<file path="config.mk">
export PLATFORM = ihp-sg13g2
export DESIGN_NAME = if_id_stage
export DESIGN_NICKNAME = d
export VERILOG_FILES = /design/src/rtl/if_id_stage.sv
export SDC_FILE = /design/constraint.sdc
export NUM_CORES = 1
export LEC_CHECK = 0
export BUFFER_PORTS_ARGS = -buffer_cell sg13g2_buf_1
export CAP_MARGIN = 20
export CORE_MARGIN = 20
export CORE_UTILIZATION = 45
export DETAILED_ROUTE_END_ITERATION = 10
export GPL_ROUTABILITY_DRIVEN = 0
export PLACE_DENSITY = 0.86
export SETUP_SLACK_MARGIN = 0.5
export SLEW_MARGIN = 20
export SYNTH_ARGS = -nofsm -noshare
export SYNTH_HDL_FRONTEND = slang
export SYNTH_SLANG_ARGS = --single-unit
export TNS_END_PERCENT = 20
</file>
<file path="constraint.sdc">
create_clock -name clk -period 1.52 [get_ports clk]
set_input_delay 0.076 -clock clk [delete_from_list [all_inputs] [get_ports clk]]
set_output_delay 0.076 -clock clk [all_outputs]
set_load 0.05 [all_outputs]
</file>
<file path="src/rtl/if_id_stage.sv">
// IF/ID pipeline register: captures the fetched instruction and PC+4, then splits the
// held instruction into decode fields with extender mode and illegal-opcode detection.
module if_id_stage #(
   parameter logic [31:0] NOP_INSTR = 32'h0000_0000,
   parameter int          CNT_W     = 16
) (
   input  logic             clk,
   input  logic             rst,
   input  logic [31:0]      if_instr,
   input  logic [31:0]      if_pc4,
   input  logic             if_valid,
   input  logic             stall,
   input  logic             flush,
   output logic [31:0]      id_instr,
   output logic [31:0]      id_pc4,
   output logic             id_valid,
   output logic [5:0]       opcode,
   output logic [4:0]       rs,
   output logic [4:0]       rt,
   output logic [4:0]       rd,
   output logic [4:0]       shamt,
   output logic [5:0]       funct,
   output logic [15:0]      imm,
   output logic [25:0]      jaddr,
   output logic             ExtOp,
   output logic             illegal,
   output logic [CNT_W-1:0] stall_cnt
);

   logic [31:0]      instr_q, instr_d;
   logic [31:0]      pc4_q, pc4_d;
   logic             valid_q, valid_d;
   logic [CNT_W-1:0] cnt_q, cnt_d;
   logic             ext_s, sup_s;

   // Next-state selection: flush beats stall, stall beats load
   always_comb begin
      instr_d = instr_q;
      pc4_d   = pc4_q;
      valid_d = valid_q;
      cnt_d   = cnt_q;
      if (flush) begin
         instr_d = NOP_INSTR;
         pc4_d   = 32'h0000_0000;
         valid_d = 1'b0;
      end else if (stall) begin
         instr_d = instr_q;
         pc4_d   = pc4_q;
         valid_d = valid_q;
      end else begin
         instr_d = if_instr;
         pc4_d   = if_pc4;
         valid_d = if_valid;
      end
      // Only stalls of a real instruction are counted, and the count saturates
      if (!flush && stall && valid_q && (cnt_q != {CNT_W{1'b1}})) begin
         cnt_d = cnt_q + {{(CNT_W-1){1'b0}}, 1'b1};
      end else begin
         cnt_d = cnt_q;
      end
   end

   // Pipeline and counter registers with synchronous reset
   always_ff @(posedge clk) begin
      if (rst) begin
         instr_q <= NOP_INSTR;
         pc4_q   <= 32'h0000_0000;
         valid_q <= 1'b0;
         cnt_q   <= {CNT_W{1'b0}};
      end else begin
         instr_q <= instr_d;
         pc4_q   <= pc4_d;
         valid_q <= valid_d;
         cnt_q   <= cnt_d;
      end
   end

   // Opcode classification: supported set and immediate extension mode
   always_comb begin
      ext_s = 1'b0;
      sup_s = 1'b0;
      case (instr_q[31:26])
         6'h04, 6'h05, 6'h08, 6'h09, 6'h0A, 6'h0B,
         6'h20, 6'h21, 6'h23, 6'h24, 6'h25, 6'h28, 6'h29, 6'h2B: begin
            ext_s = 1'b1;
            sup_s = 1'b1;
         end
         6'h00, 6'h02, 6'h03, 6'h0C, 6'h0D, 6'h0E, 6'h0F: begin
            ext_s = 1'b0;
            sup_s = 1'b1;
         end
         default: begin
            ext_s = 1'b0;
            sup_s = 1'b0;
         end
      endcase
   end

   assign id_instr  = instr_q;
   assign id_pc4    = pc4_q;
   assign id_valid  = valid_q;
   assign stall_cnt = cnt_q;
   assign opcode    = instr_q[31:26];
   assign rs        = instr_q[25:21];
   assign rt        = instr_q[20:16];
   assign rd        = instr_q[15:11];
   assign shamt     = instr_q[10:6];
   assign funct     = instr_q[5:0];
   assign imm       = instr_q[15:0];
   assign jaddr     = instr_q[25:0];
   assign ExtOp     = valid_q & ext_s;
   assign illegal   = valid_q & ~sup_s;

endmodule

</file>
<file path="ihp-sg13g2_excerpts/config.mk">
# Some lines of ihp-sg13g2/config.mk
# A value set with ?= is a default, which the design's own settings replace.
export DONT_USE_CELLS += \
sg13g2_lgcp_1 \
sg13g2_sighold \
sg13g2_slgcp_1 \
sg13g2_dfrbp_2
export CORE_MARGIN ?= 17.5
export PLACE_DENSITY ?= 0.65
export MIN_ROUTING_LAYER    ?= Metal2
export MAX_ROUTING_LAYER    ?= Metal5
</file>
<file path="ihp-sg13g2_excerpts/tech.lef">
# Some lines of ihp-sg13g2/lef/sg13g2_tech.lef
LAYER Metal2
  TYPE ROUTING ;
  DIRECTION VERTICAL ;
  PITCH 0.48 ;
  WIDTH 0.20 ;
END Metal2
LAYER Metal3
  TYPE ROUTING ;
  DIRECTION HORIZONTAL ;
  PITCH 0.42 ;
  WIDTH 0.20 ;
END Metal3
LAYER Metal4
  TYPE ROUTING ;
  DIRECTION VERTICAL ;
  PITCH 0.48 ;
  WIDTH 0.20 ;
END Metal4
LAYER Metal5
  TYPE ROUTING ;
  DIRECTION HORIZONTAL ;
  PITCH 0.42 ;
  WIDTH 0.20 ;
END Metal5
# Some lines of ihp-sg13g2/lef/sg13g2_stdcell.lef
SITE CoreSite
  CLASS CORE ;
  SIZE 0.48 BY 3.78 ;
END CoreSite
</file>
<file path="ihp-sg13g2_excerpts/setRC.tcl">
# Some lines of ihp-sg13g2/setRC.tcl
# kohm/um and pF/um, for estimates until the routed wires are extracted.
set_layer_rc -layer Metal2 -resistance 2.53519E-03 -capacitance 1.69121E-04
set_layer_rc -layer Metal3 -resistance 1.54329E-03 -capacitance 1.82832E-04
set_layer_rc -layer Metal4 -resistance 6.31424E-04 -capacitance 1.66454E-04
set_layer_rc -layer Metal5 -resistance 6.84051E-04 -capacitance 8.57431E-05
set_wire_rc -signal -resistance 2.07259E-03 -capacitance 1.73072E-04
set_wire_rc -clock -resistance 2.48603E-03 -capacitance 1.44812E-04
</file>
<file path="ihp-sg13g2_excerpts/cells.lib">
/* Excerpt of the cell library that the flow read, with its values unchanged. It holds, for a
   selection of cell families, the type with the most total area after synthesis of run 1. Some
   cells of the worst setup path after layout of run 1 are included. Some of that path's arcs have
   their delay table, with only the index points near the path's slews and loads. Of an arc's
   conditions, only those that set its delay on the path are kept. Other cells, attributes and
   tables are omitted. */
/* ihp-sg13g2/lib/sg13g2_stdcell_typ_1p20V_25C.lib */
library (sg13g2_stdcell_typ_1p20V_25C) {
  delay_model : table_lookup;
  capacitive_load_unit (1,pf);
  leakage_power_unit : "1pW";
  time_unit : "1ns";
  voltage_unit : "1V";
  nom_temperature : 25;
  nom_voltage : 1.2;
  operating_conditions (sg13g2_stdcell_typ_1p20V_25C) {
    process : 1;
    temperature : 25;
    voltage : 1.2;
  }
  lu_table_template (TIMING_DELAY_7x7ds1) {
    variable_1 : input_net_transition;
    variable_2 : total_output_net_capacitance;
  }
  cell (sg13g2_a21oi_1) {
    area : 9.072;
    cell_leakage_power : 114.477;
    pin (Y) {
      direction : "output";
      function : "!((A1*A2)+B1)";
    }
    pin (A1) {
      direction : "input";
      capacitance : 0.00301392;
    }
    pin (A2) {
      direction : "input";
      capacitance : 0.00304949;
    }
    pin (B1) {
      direction : "input";
      capacitance : 0.00287829;
    }
  }
  cell (sg13g2_buf_1) {
    area : 7.2576;
    cell_leakage_power : 110.317;
    pin (X) {
      direction : "output";
      function : "A";
    }
    pin (A) {
      direction : "input";
      capacitance : 0.00226339;
    }
  }
  cell (sg13g2_dfrbpq_1) {
    area : 48.9888;
    cell_leakage_power : 510.516;
    pin (Q) {
      direction : "output";
      function : "IQ";
    }
    pin (CLK) {
      direction : "input";
      capacitance : 0.00276968;
    }
    pin (D) {
      direction : "input";
      capacitance : 0.00141962;
    }
    pin (RESET_B) {
      direction : "input";
      capacitance : 0.00508666;
    }
    ff (IQ,IQN) {
      clear : "RESET_B'";
      clocked_on : "CLK";
      next_state : "D";
    }
  }
  cell (sg13g2_dfrbpq_2) {
    area : 50.8032;
    pin (Q) {
      direction : "output";
      function : "IQ";
      timing () {
        related_pin : "CLK";
        timing_sense : non_unate;
        timing_type : rising_edge;
        cell_rise (TIMING_DELAY_7x7ds1) {
          index_1 ("0.0186, 0.0966");
          index_2 ("0.001, 0.0468");
          values ( \
            "0.167479, 0.239245", \
            "0.205028, 0.276785" \
          );
        }
      }
    }
    pin (CLK) {
      direction : "input";
      capacitance : 0.00277906;
    }
    pin (D) {
      direction : "input";
      capacitance : 0.00142328;
    }
    pin (RESET_B) {
      direction : "input";
      capacitance : 0.00513072;
    }
    ff (IQ,IQN) {
      clear : "RESET_B'";
      clocked_on : "CLK";
      next_state : "D";
    }
  }
  cell (sg13g2_mux2_1) {
    area : 18.144;
    pin (X) {
      direction : "output";
      function : "(!S*A0)+(S*A1)";
      timing () {
        related_pin : "S";
        timing_sense : negative_unate;
        timing_type : combinational;
        when : "(A0 * !A1)";
        cell_fall (TIMING_DELAY_7x7ds1) {
          index_1 ("0.0186, 0.0966");
          index_2 ("0.001, 0.0234");
          values ( \
            "0.138607, 0.204684", \
            "0.171992, 0.237997" \
          );
        }
      }
    }
    pin (A0) {
      direction : "input";
      capacitance : 0.00278055;
    }
    pin (A1) {
      direction : "input";
      capacitance : 0.00288461;
    }
    pin (S) {
      direction : "input";
      capacitance : 0.00505031;
    }
  }
  cell (sg13g2_nand4_1) {
    area : 10.8864;
    pin (Y) {
      direction : "output";
      function : "!(A*B*C*D)";
      timing () {
        related_pin : "C";
        timing_sense : negative_unate;
        timing_type : combinational;
        cell_fall (TIMING_DELAY_7x7ds1) {
          index_1 ("0.0186, 0.0966");
          index_2 ("0.001, 0.0234");
          values ( \
            "0.0791897, 0.257114", \
            "0.10484, 0.287102" \
          );
        }
      }
    }
    pin (A) {
      direction : "input";
      capacitance : 0.00287103;
    }
    pin (B) {
      direction : "input";
      capacitance : 0.00301034;
    }
    pin (C) {
      direction : "input";
      capacitance : 0.00302907;
    }
    pin (D) {
      direction : "input";
      capacitance : 0.00299934;
    }
  }
  cell (sg13g2_nor4_2) {
    area : 21.7728;
    pin (Y) {
      direction : "output";
      function : "!(A+B+C+D)";
      timing () {
        related_pin : "A";
        timing_sense : negative_unate;
        timing_type : combinational;
        cell_rise (TIMING_DELAY_7x7ds1) {
          index_1 ("0.0186, 0.0966");
          index_2 ("0.001, 0.0468");
          values ( \
            "0.111204, 0.386114", \
            "0.13666, 0.41212" \
          );
        }
      }
    }
    pin (A) {
      direction : "input";
      capacitance : 0.00575888;
    }
    pin (B) {
      direction : "input";
      capacitance : 0.00571716;
    }
    pin (C) {
      direction : "input";
      capacitance : 0.00567206;
    }
    pin (D) {
      direction : "input";
      capacitance : 0.00553397;
    }
  }
}
</file>
; ---- Yosys cells after proc, flatten, opt, wreduce, memory -nomap -nowiden
; Memory sizes are Yosys's and may differ from the RTL's. A register that Yosys moved wholly into a read port is not among the register bits.
; Cells that the tools add are included.
[word_totals]
elab_cells = 17
out_inout_bits = 157
romBits = 128
input_bits = 69
memories = 1
reg_bits = 81
[memory_table]
columns = memory, depth, word_bits, read_ports, rd_ports_with_merged_regs, write_ports, line_no
row1 = (no name shown), 64, 2, 1, 1, 0, 82  ; case (instr_q[31:26])
[classes]
eq_ne = 1
n_bitwise = 3
add_sub_neg = 1
n_mux = 2
reduce_logical = 5
[op_table]
columns = operator, n
row1 = $add A16 B1 Y16 const B, 1
row2 = $ne A16 B16 Y1 const B, 1
row3 = $mux W6, 2
row4 = $logic_and A1 B1 Y1, 3
row5 = $and A1 B1 Y1, 2
row6 = $reduce_or A2 Y1, 1
row7 = $logic_not A1 Y1, 1
row8 = $not A1 Y1, 1

; ---- Depth between registers and ports, before layout
; Gate-level depths: netlist of run 1.
[logic_depth]
word_depth = 4
ltp_mapped = 7
ltp_nobuf = 4

; ---- Worst setup path before layout of run 1
; OpenSTA, ideal clock, no wires.
[synth_path]
kind = register to register
start = register cnt_q[2] (netlist: stall_cnt[2])
end = register cnt_q[11] (netlist: stall_cnt[11])
setup_slack_ns = 0.212
path_stages_with_launch = 6
required_ns = 1.398
arrival_time_ns = 1.186
period_less_slack_ns = 1.308
path_buffers = 1
setup_ns = 0.122
cell_sequence = dfrbpq_1 nand4_1 or3_1 buf_4 nor4_2 mux2_1
[synth_via]
elab_chain_cells = 2
elab_cells_between_ends = 3
classes_between = 1 x add/sub / 1 x eq/ne / 1 x reduce/logical
[synth_lines]
columns = element, line_no
row1 = from (decl), 33  ; logic [CNT_W-1:0] cnt_q, cnt_d;
row2 = from (signal assigned), 69  ; cnt_q <= {CNT_W{1'b0}};
row3 = from (signal assigned), 74  ; cnt_q <= cnt_d;
row4 = "parallel branches: the longest is 2 deep, another holds $add A16 B1 Y16", n/a
; Parallel ways; which one is timed is not known.
; A chain may end at the register's enable or synchronous reset.

; ---- Worst setup path after layout of run 1
[layout_path]
start = register cnt_q[4] (netlist: stall_cnt[4])
end = register cnt_q[10] (netlist: stall_cnt[10])
; Same word-level chain as after synthesis.

; ---- Cells and area after synthesis of run 1, for the excerpt's cell types
[synth_cell_usage]
columns = cell, n, area_um2
row1 = dfrbpq_1, 83, 4066.1
row2 = a21oi_1, 77, 698.5
row3 = buf_1, 96, 696.7
row4 = mux2_1, 9, 163.3
row5 = nand4_1, 5, 54.4
row6 = nor4_2, 2, 43.5
row7 = other types (25), 207, 1803.5
row8 = total, 479, 7526.1

; ---- Slew, load and delay along the final worst setup path of run 1
; With extracted wires. A load is pins plus wire; the timer also models wire resistance, so a delay can differ from the table's value at that load.
[layout_launch]
kind = register to register
launch_clk_at_ns = 0.3298
[layout_path_arcs]
columns = cell, pins, edges, input_wire_delay_ns, input_slew_ns, fanout, load_pF, cell_delay_ns, out_arrival_ns
row1 = dfrbpq_2, CLK to Q, rise to rise, 0.0000, 0.0364, 2, 0.0108, 0.1913, 0.5211
row2 = nand4_1, C to Y, rise to fall, 0.0001, 0.0360, 2, 0.0108, 0.1632, 0.6844
row3 = buf_2, A to X, fall to fall, 0.0002, 0.1507, 3, 0.0143, 0.1326, 0.8172
row4 = buf_1, A to X, fall to fall, 0.0002, 0.0380, 1, 0.0076, 0.0773, 0.8946
row5 = nor4_2, A to Y, fall to rise, 0.0001, 0.0331, 2, 0.0107, 0.1741, 1.0688
row6 = nor2b_2, B_N to Y, rise to rise, 0.0001, 0.1513, 1, 0.0082, 0.1558, 1.2247
row7 = mux2_1, S to X, rise to fall, 0.0001, 0.0560, 1, 0.0020, 0.1577, 1.3824
[layout_capture]
arrival_time_ns = 1.3824
required_ns = 1.7361
setup_slack_ns = 0.3537

==> results of run 1 <==
==> synthesized netlist by cell type (2+ instances only) <==
master	n
and4_1	2
mux2_1	9
nand3_1	4
and3_1	2
buf_8	2
buf_4	2
nor3_2	2
nand4_1	5
buf_1	96
or2_1	2
or3_1	2
a21oi_1	77
o21ai_1	5
nand2b_1	62
dfrbpq_1	83
inv_1	11
nor4_1	3
nor2b_1	5
and2_1	4
nand2_1	67
nand3b_1	2
nor3_1	9
nor4_2	2
nor2_1	14
==> kinds of logic (layout without fill, tap and decap cells) <==
group	count (synthesis)	after routing	synth area share, %
AND/OR/NAND/NOR	189	189	22.1
buffers and inverters	112	386	11.2
AO/OA/AOI/OAI	85	85	10.4
flip-flops	83	83	54.0
multiplexers	9	9	2.17
other	1	83	0.0964
==> critical path: stages, from the launching register on <==
cell	delay (ns)
dfrbpq_2	0.19
nand4_1	0.16
buf_2	0.13
buf_1	0.08
nor4_2	0.17
nor2b_2	0.16
mux2_1	0.16
==> state kept, by name, summed over array words and instances (netlist names) <==
name and count:
id_instr 32, id_pc4 32, stall_cnt 16, ext_s 1, id_valid 1, sup_s 1
==> metrics by stage <==
step	util (%)	cells	hold slack [ns]	setup slack, ns	power (mW)
6_report	67.9	835	0.0533	0.354	5.04
5_1_grt	67.9	835	0.0468	0.273	5.19
4_1_cts	67.2	825	0.0331	0.431	5.06
3_5_place_dp	57.5	721	0.255	0.272	3.53
3_3_place_gp	57.5	721	0.253	0.340	3.52
2_1_floorplan	-	561	0.191	0.329	3.41
==> worst min path at each step <==
stage	end	cells past startpoint
global placement	id_pc4[12]$_SDFFE_PP0N_	3
CTS	id_instr[31]$_SDFFE_PP0N_	3
detailed placement	id_instr[10]$_SDFFE_PP0N_	3
finish	id_instr[27]$_SDFFE_PP0N_	4
global route	id_instr[31]$_SDFFE_PP0N_	3
floorplan	id_instr[0]$_SDFFE_PP0N_	2
==> power groups by stage <==
stage               clock network [mW]  registers, mW  logic, mW
global placement                     0           3.07      0.446
detailed placement                   0           3.07      0.454
finish                            1.43           3.04      0.565
CTS                               1.47           3.04      0.552
floorplan                            0           3.15      0.257
global route                      1.55           3.04      0.602
==> layout by cell type (no fill, tap or decap), types with 3 or more instances in the layout <==
cell           count
dfrbpq_2          10
o21ai_1            5
nor3_1             7
dfrbpq_1          73
inv_1             24
a21oi_1           76
nand3_1            4
nor2_1            13
nand2b_1          62
buf_1            277
and2_1             4
buf_2              6
nand2_1           67
nor3_2             4
nor2b_1            4
nor4_2             3
mux2_1             9
buf_8             16
nand4_1            5
tiehi             83
dlygate4sd3_1     61
==> layer usage <==
| metal | GRT usage [%] | up-vias | part of all wire, % |
|---|---|---|---|
| Metal4 | 0.369 | 0 | 3.5 |
| Metal5 | 0 | - | 0 |
| Metal1 | - | 2181 | - |
| Metal3 | 13.8 | 119 | 42 |
| Metal2 | 26.2 | 1929 | 55 |
==> timing repair <==
| item | 4_1_cts | 5_1_grt |
|---|---|---|
| gates resized for setup | 2 | 7 |
| endpoints found under the setup margin | 16 | 18 |
| hold buffers | 61 | 0 |
| cloned | 0 | 0 |
| endpoints found under the hold margin | 61 | 0 |
| setup buffers | 11 | 10 |
| pin swaps | 5 | 4 |
==> area by class of cell <==
class | instances | area (um^2)
clock buffers | 19 | 406
inverters | 11 | 59.9
flip-flops and latches | 83 | 4080
multi-input cells | 283 | 2650
repair buffers | 343 | 3060
clock inverters | 13 | 70.8
tie cells | 83 | 602
fillers | 771 | 5170
==> out/qor.csv, run 1 <==
stage,metric,value,unit
status,result of the run,finished with violations,
status,failing checks,max-fanout violations,
sta,Post-Route Skew,0.00513,ns
worst_setup_path,worst r2r dst,stall_cnt[10]$_SDFFE_PP0P_,
worst_setup_path,flop2flop setup slack,0.35,ns
sta,Max Fclk,0.857,GHz
power_and_ir_drop,Net Sw Power,0.977,mW
worst_setup_path,crit path DAT,1.38,ns
clocking,Clock Latency Late Sink,0.33,ns
sta,Final Critical Period,1.17,ns
min_path,worst min path class,in2reg,
route,Vias/cell,5.06,
yosys,Post-Synthesis Cell Area,7530,um^2
yosys,register area share after synthesis,54.0,%
placed_design,Port Buffer Count,225,
die,Initial Utilization,46.7,%
yosys,ys flop type,dfrbpq_1,
clocking,"Reg clk slew, reported paths",0.04,ns
global_route,first-pass GRT wire length,30700,um
finish,Antenna diodes,0,
power_and_ir_drop,Sw Ratio,19.4,%
power_and_ir_drop,Int Power,4.06,mW
placed_design,placed cell area,9250,um^2
route,Remaining DRCs,0,
route,Routed Metal4 length,744,um
worst_setup_path,FF-to-FF path depth,6,
sta,period utilization,76.7,%
yosys,Area contributors post-synth,"dfrbpq_1 54%, a21oi_1 9.3%, buf_1 9.3%",
global_route,vias in the first global route,4106,
finish,Area growth syn-to-layout,45.3,%
yosys,Yosys warnings,1,
power_and_ir_drop,Flop pwr share,60.4,%
finish,layout cell share with drive strength beyond 1,5.75,%
route,via count,4229,
die,Die H,169,um
worst_setup_path,Worst Setup SP,stall_cnt[4]$_SDFFE_PP0P_,
global_route,initial antenna violation count,0,
sta,final slew viol count,0,
power_and_ir_drop,Clock Power Share,28.4,%
sta,actual slew at the worst max-slew pin,0.265,ns
die,Core Region,16100,um^2
die,row count,33,
worst_setup_path,Worst R2R Start,stall_cnt[4]$_SDFFE_PP0P_,
global_route,grt ovf,0,
yosys,syn avg cell area,15.7,um^2
yosys,synthesized flop and latch total,83,
power_and_ir_drop,PwrDens,461,nW/um^2
sta,max-fanout violation count,1,
route,WL Metal3,8840,um
power_and_ir_drop,combinational fraction of design power,11.2,%
sta,Sum Neg Setup Slack,0,ns
clocking,clock tree root buffer cell,buf_4,
clocking,CTS tree,built,
worst_setup_path,Worst Setup EP,stall_cnt[10]$_SDFFE_PP0P_,
sta,Final Setup Violations,0,
global_route,Total Routing Usage GR,9.69,%
worst_setup_path,Worst Setup End Kind,register,
route,Initial DRC Count,297,
clocking,maximum clock path buffer count,2,
route,TritonRoute pass-1 iters,4,
min_path,Worst Min Path Start,if_instr[27],
worst_setup_path,CP Launch Type,register,
global_route,largest net degree at the start of global routing,17,
placed_design,Detailed Place HPWL,14900,um
clocking,CTS Buf Count,17,
yosys,top cell type's share of synthesized area,54.0,%
route,ANT nets after route,0,
power_and_ir_drop,Worst IR Drop VDD,0.00483,V
route,average wire per standard cell,25.2,um
worst_setup_path,Setup CP Type,reg2reg,
die,Die W,169,um
power_and_ir_drop,P_leak,395,nW
yosys,Unique masters post-synth,31,
die,Die ar.,28700,um^2
finish,nets,891,
sta,RSZ-0062 raised after global routing,true,
worst_setup_path,Critical Path RT,1.74,ns
clocking,clock sink count,83,
route,final WL,21100,um
clocking,CTS H-tree lvls,4,
sta,slew margin rel.,89.4,%
die,Tapcell Cnt,0,
finish,final instance area,10900,um^2
route,DRT Metal2 WL,11500,um
job,max cap viols,0,
worst_setup_path,Worst Path Max Fanout,3,
yosys,Cells after Synth,479,
die,I/O pins,226,
sta,Final Hold Viols,0,
yosys,Synth area leader,dfrbpq_1,
Power figures use the tool's default switching activity.
==> run 2, diff against run 1 <==
clock period = 1.2 ns   (was 1.52 ns; I/O delays follow)
==> out/qor.csv, run 2 (synthesized netlist as in run 1, its figures left out) <==
stage,metric,value,unit,change
status,result of the run,finished with violations,,unchanged
status,failing checks,max-fanout violations,,unchanged
worst_setup_path,crit path DAT,1.33,ns,was 1.38 ns
sta,RSZ-0062 raised after global routing,true,,unchanged
route,Remaining DRCs,0,,unchanged
power_and_ir_drop,PwrDens,537,nW/um^2,was 461 nW/um^2
clocking,clock sink count,83,,unchanged
worst_setup_path,Critical Path RT,1.40,ns,was 1.74 ns
global_route,first-pass GRT wire length,32900,um,was 30700 um
finish,nets,917,,was 891
route,Vias/cell,5.31,,was 5.06
global_route,Total Routing Usage GR,10.4,%,was 9.69%
die,I/O pins,226,,unchanged
route,final WL,24000,um,was 21100 um
clocking,maximum clock path buffer count,2,,unchanged
sta,max-fanout violation count,1,,unchanged
clocking,"Reg clk slew, reported paths",0.03,ns,was 0.04 ns
die,Core Region,16100,um^2,unchanged
worst_setup_path,Setup CP Type,reg2reg,,unchanged
finish,Util after Layout,74.7,%,was 67.9%
die,Initial Utilization,46.7,%,unchanged
placed_design,pre-CTS setup slack,0.0318,ns,was 0.272 ns
sta,Sum Neg Setup Slack,0,ns,unchanged
finish,most frequent cells in the layout,"248 x buf_1, 83 x tiehi, 68 x a21oi_1",,"was 277 x buf_1, 83 x tiehi, 76 x a21oi_1"
sta,Fin Hold WS,0.0503,ns,was 0.0533 ns
route,average wire per standard cell,27.9,um,was 25.2 um
global_route,initial antenna violation count,0,,unchanged
clocking,CTS H-tree lvls,4,,unchanged
sta,final slew viol count,0,,unchanged
global_route,grt ovf,0,,unchanged
sta,Post-Route Skew,0.00356,ns,was 0.00513 ns
worst_setup_path,CP Launch Type,register,,unchanged
sta,Max Fclk,0.879,GHz,was 0.857 GHz
die,Die W,169,um,unchanged
finish,layout cell share with drive strength beyond 1,15.7,%,was 5.75%
sta,PnR worst setup slack,0.0618,ns,was 0.354 ns
finish,Antenna diodes,0,,unchanged
clocking,CTS tree,built,,unchanged
sta,slew margin rel.,87.7,%,was 89.4%
placed_design,Detailed Place HPWL,15400,um,was 14900 um
clocking,Clock Latency Late Sink,0.33,ns,about the same
finish,Area growth syn-to-layout,60.0,%,was 45.3%
power_and_ir_drop,P_leak,365,nW,was 395 nW
sta,Final Critical Period,1.14,ns,was 1.17 ns
sta,period utilization,94.8,%,was 76.7%
sta,Final Hold Viols,0,,unchanged
worst_setup_path,Worst Path Max Fanout,6,,was 3
route,TritonRoute pass-1 iters,5,,was 4
route,via count,4571,,was 4229
route,Initial DRC Count,426,,was 297
power_and_ir_drop,Worst IR Drop VDD,0.0102,V,was 0.00483 V
die,row count,33,,unchanged
clocking,clock tree root buffer cell,buf_4,,unchanged
sta,actual slew at the worst max-slew pin,0.309,ns,was 0.265 ns
die,Die H,169,um,unchanged
job,max cap viols,0,,unchanged
global_route,largest net degree at the start of global routing,17,,unchanged
clocking,CTS Buf Count,17,,unchanged
finish,"commonest non-fill, non-tap cell in the layout",buf_1,,unchanged
sta,Final Setup Violations,0,,unchanged
route,ANT nets after route,0,,unchanged
die,Die ar.,28700,um^2,unchanged
min_path,worst min path class,in2reg,,unchanged
worst_setup_path,Worst Setup End Kind,register,,unchanged
global_route,vias in the first global route,4283,,was 4106
die,Tapcell Cnt,0,,unchanged
worst_setup_path,flop2flop setup slack,0.06,ns,was 0.35 ns
placed_design,Port Buffer Count,225,,unchanged
power_and_ir_drop,Final Power,6.46,mW,was 5.04 mW
[run 2: cell types whose count changed in the layout (fill, tap and decap cells not counted), moves of 5 or more]
cell,before,now
buf_8,16,57
a21oi_2,2,10
buf_2,6,15
buf_1,277,248
nor3_2,4,9
nor3_1,7,2
a21oi_1,76,68
dfrbpq_1,73,60
dfrbpq_2,10,23
[run 2: stage by stage]
step | area [um^2] | cells
after floorplan | 8160 | 561
after global routing | 12000 | 861
final | 12000 | 861
after global placement | 9360 | 732
after detailed placement | 9360 | 732
after CTS | 11500 | 850
[run 2: cell type report]
cell class              instances  area (um^2)
flip-flops and latches         83         4110
fillers                       678         4070
repair buffers                369         4030
multi-input cells             283         2760
tie cells                      83          602
clock buffers                  19          406
clock inverters                13         70.8
inverters                      11         59.9
[run 2: worst paths after layout]
| check | startpoint | end | cells after the start |
|---|---|---|---|
| worst max-delay path | id_valid$_SDFFE_PP0N_ | stall_cnt[5]$_SDFFE_PP0P_ | 7 |
| worst min-delay path | if_instr[27] | id_instr[27]$_SDFFE_PP0N_ | 4 |
| worst min register to register | id_pc4[5]$_SDFFE_PP0N_ | id_pc4[5]$_SDFFE_PP0N_ | 2 |
| worst max register to register | id_valid$_SDFFE_PP0N_ | stall_cnt[5]$_SDFFE_PP0P_ | 7 |
[run 2: layer usage]
metal   wire length (um)  global-route usage [%]
Metal2             12800                    29.7
Metal3              9280                    13.7
Metal4              1920                   0.305
Metal5                 0                       0
[run 2: power by group]
part	total [mW]	internal, mW	switching (mW)
Clock	1.81	1.06	0.752
Sequential	3.86	3.83	0.0384
Combinational	0.789	0.314	0.475
Total	6.46	5.20	1.27
[run 2: worst max-delay path: stages (launching register included)]
cell and delay, ns:
dfrbpq_2 0.19, nand3b_1 0.15, buf_1 0.11, buf_2 0.09, buf_8 0.08, nor3_2 0.15, a21oi_2 0.12, nor3_2 0.11
[run 2: what timing repair did]
action / in CTS / in global routing
endpoints found under the setup margin: 175 / 175
hold buffers: 61 / 0
pin swaps: 17 / 11
hold endpoints to repair: 61 / 0
gates resized for setup: 87 / 85
setup buffers: 25 / 11
==> run 3, diff against run 2 <==
ABC_AREA = 1   (was not set)
==> out/qor.csv, run 3 <==
stage,metric,value,unit,change
status,result of the run,finished with violations,,unchanged
status,failing checks,"negative hold slack, max-fanout violations, negative setup slack",,was max-fanout violations
power_and_ir_drop,P_leak,333,nW,was 365 nW
sta,actual slew at the worst max-slew pin,0.225,ns,was 0.309 ns
placed_design,Inst Count DP,774,,was 732
sta,slew margin rel.,91.0,%,was 87.7%
sta,Fin Hold WS,-0.0246,ns,was 0.0503 ns
clocking,Hold Buf Count CTS,62,,was 61
finish,"commonest non-fill, non-tap cell in the layout",buf_8,,was buf_1
yosys,Yosys warnings,1,,unchanged
die,Tapcell Cnt,0,,unchanged
sta,period utilization,151,%,was 94.8%
route,Remaining DRCs,0,,unchanged
clocking,Clock Latency Late Sink,0.34,ns,was 0.33 ns
sta,Final Hold Viols,4,,was 0
clocking,maximum clock path buffer count,2,,unchanged
worst_setup_path,Worst Setup End Kind,register,,unchanged
placed_design,Port Buffer Count,225,,unchanged
clocking,CTS Buf Count,17,,unchanged
clocking,clock tree root buffer cell,buf_4,,unchanged
global_route,first-pass GRT wire length,42300,um,was 32900 um
yosys,syn avg cell area,14.9,um^2,was 15.7 um^2
yosys,most common cell in the netlist,buf_1,,unchanged
worst_setup_path,Critical Path RT,1.41,ns,was 1.40 ns
finish,Area growth syn-to-layout,92.9,%,was 60.0%
route,final WL,33100,um,was 24000 um
route,via count,5314,,was 4571
finish,Util after Layout,89.6,%,was 74.7%
power_and_ir_drop,PwrDens,497,nW/um^2,was 537 nW/um^2
global_route,global route hottest layer,Metal2,,unchanged
sta,Max Fclk,0.553,GHz,was 0.879 GHz
min_path,hold path cells,3,,was 4
yosys,synthesized flop and latch total,83,,unchanged
yosys,Cells after Synth,497,,was 479
clocking,CTS tree,built,,unchanged
route,Vias/cell,5.98,,was 5.31
finish,Antenna diodes,0,,unchanged
placed_design,Detailed Place HPWL,14900,um,was 15400 um
die,Die W,168,um,was 169 um
global_route,largest net degree at the start of global routing,17,,unchanged
die,Die H,168,um,was 169 um
route,average wire per standard cell,37.2,um,was 27.9 um
route,TritonRoute pass-1 iters,5,,unchanged
worst_setup_path,Worst Path Max Fanout,3,,was 6
sta,RSZ-0062 raised after global routing,true,,unchanged
clocking,CTS H-tree lvls,4,,unchanged
sta,PnR worst setup slack,-0.608,ns,was 0.0618 ns
yosys,Unique masters post-synth,23,,was 31
die,Core Region,16000,um^2,was 16100 um^2
global_route,vias in the first global route,4895,,was 4283
sta,Post-Route Skew,0.0114,ns,was 0.00356 ns
global_route,GRT Metal4 Usage,1.71,%,was 0.305%
die,Die ar.,28400,um^2,was 28700 um^2
job,max cap viols,0,,unchanged
finish,Fillers,359,,was 678
clocking,clock sink count,83,,unchanged
finish,final cell count without fillers,888,,was 861
global_route,Total Routing Usage GR,14.0,%,was 10.4%
yosys,top cell type's share of synthesized area,54.8,%,was 54.0%
die,I/O pins,226,,unchanged
global_route,initial antenna violation count,0,,unchanged
die,row count,33,,unchanged
yosys,Synth area leader,dfrbpq_1,,unchanged
clocking,"Reg clk slew, reported paths",0.04,ns,was 0.03 ns
worst_setup_path,FF-to-FF path depth,12,,was 7
min_path,worst min path class,in2reg,,unchanged
sta,Final Critical Period,1.81,ns,was 1.14 ns
die,Initial Utilization,46.4,%,was 46.7%
worst_setup_path,crit path DAT,2.02,ns,was 1.33 ns
global_route,grt ovf,0,,unchanged
finish,nets,946,,was 917
sta,max-fanout violation count,1,,unchanged
yosys,register area share after synthesis,54.8,%,was 54.0%
global_route,GR Util Metal3,15.9,%,was 13.7%
finish,layout cell share with drive strength beyond 1,38.4,%,was 15.7%
route,ANT nets after route,0,,unchanged
yosys,Post-synth top cells,"97 x buf_1, 83 x dfrbpq_1, 79 x inv_1",,"was 96 x buf_1, 83 x dfrbpq_1, 77 x a21oi_1"
yosys,ys flop type,dfrbpq_1,,unchanged
worst_setup_path,Setup CP Type,reg2reg,,unchanged
power_and_ir_drop,Worst IR Drop VDD,0.00777,V,was 0.0102 V
global_route,GR Layer Usage Metal2,41.9,%,was 29.7%
worst_setup_path,CP Launch Type,register,,unchanged
sta,final slew viol count,0,,unchanged
yosys,Post-Synthesis Cell Area,7420,um^2,was 7530 um^2
finish,most frequent cells in the layout,"180 x buf_8, 114 x buf_1, 88 x inv_1",,"was 248 x buf_1, 83 x tiehi, 68 x a21oi_1"
yosys,Area contributors post-synth,"dfrbpq_1 55%, buf_1 9.5%, a21oi_1 8.6%",,"was dfrbpq_1 54%, a21oi_1 9.3%, buf_1 9.3%"
route,Initial DRC Count,526,,was 426
sta,Final Setup Violations,16,,was 0
-- run 3: changes by cell type after synthesis, sizes merged, moves of 8 or more --
cell    change
inv        +70
o21ai      +63
nand2b     -60
nand2      -42
nor2       +15
nand3      +13
xnor2      +11
mux2        -9
a21oi       -8
nor3        -8
-- run 3: worst max-delay path: stages, from the launching register on --
cell and delay (ns):
dfrbpq_2 0.22, inv_2 0.05, nor3_2 0.11, nand4_1 0.21
nor3_2 0.15, nand4_1 0.19, nor3_2 0.12, nand3_1 0.14
buf_2 0.13, buf_2 0.10, nand3_1 0.05, nand2_1 0.10
nor2_2 0.11
-- run 3: worst paths after layout --
kind,startpoint,end,slack (ns)
min,if_instr[29],id_instr[29]$_SDFFE_PP0N_,-0.02
min reg2reg,stall_cnt[13]$_SDFFE_PP0P_,stall_cnt[13]$_SDFFE_PP0P_,0.34
max,stall_cnt[2]$_SDFFE_PP0P_,stall_cnt[2]$_SDFFE_PP0P_,-0.61
max reg2reg,stall_cnt[2]$_SDFFE_PP0P_,stall_cnt[2]$_SDFFE_PP0P_,-0.61
-- run 3: cell families after synthesis --
| kind of cell | share of synthesized area (%) |
|---|---|
| flip-flops | 54.8 |
| other | 0.0978 |
| buffers and inverters | 16.1 |
| AND/OR/NAND/NOR | 9.51 |
| XOR/XNOR | 2.15 |
| AO/OA/AOI/OAI | 17.3 |
-- run 3: what timing repair did --
action,4_1_cts,5_1_grt
gates resized for setup,571,54
setup endpoints to repair,200,223
gates cloned,0,0
hold endpoints to repair,69,5
setup buffers,16,6
pin swaps,9,10
-- run 3: through the flow --
step | total power [mW] | TNS [ns] | instance area [um^2] | setup slack [ns]
finish | 7.12 | -8.61 | 14300 | -0.608
global route | 7.28 | -10.44 | 14300 | -0.730
CTS | 6.94 | -3.74 | 14000 | -0.275
detailed placement | 4.65 | -3.71 | 9540 | -0.280
global placement | 4.64 | -2.41 | 9540 | -0.185
floorplan | 4.45 | -8.04 | 8030 | -0.537
-- run 3: report_power, final --
part           internal (mW)  switching [mW]
logic                  0.585           0.672
registers               3.89           0.104
clock network           1.04           0.834
total                   5.51            1.61
-- run 3: layer usage --
layer | vias to the layer above | wire length (um) | share of wire, %
Metal5 | - | 84 | 0.25
Metal4 | 9 | 4180 | 13
Metal3 | 448 | 11300 | 34
Metal2 | 2588 | 17500 | 53
Metal1 | 2269 | - | -
-- run 3: area by class of cell --
type	count	area, um^2	share of cell area [%]
inverters	81	466	3.26
repair buffers	378	6320	44.2
tie cells	83	602	4.21
clock buffers	17	392	2.74
multi-input cells	233	2260	15.8
clock inverters	13	70.8	0.494
flip-flops and latches	83	4210	29.4
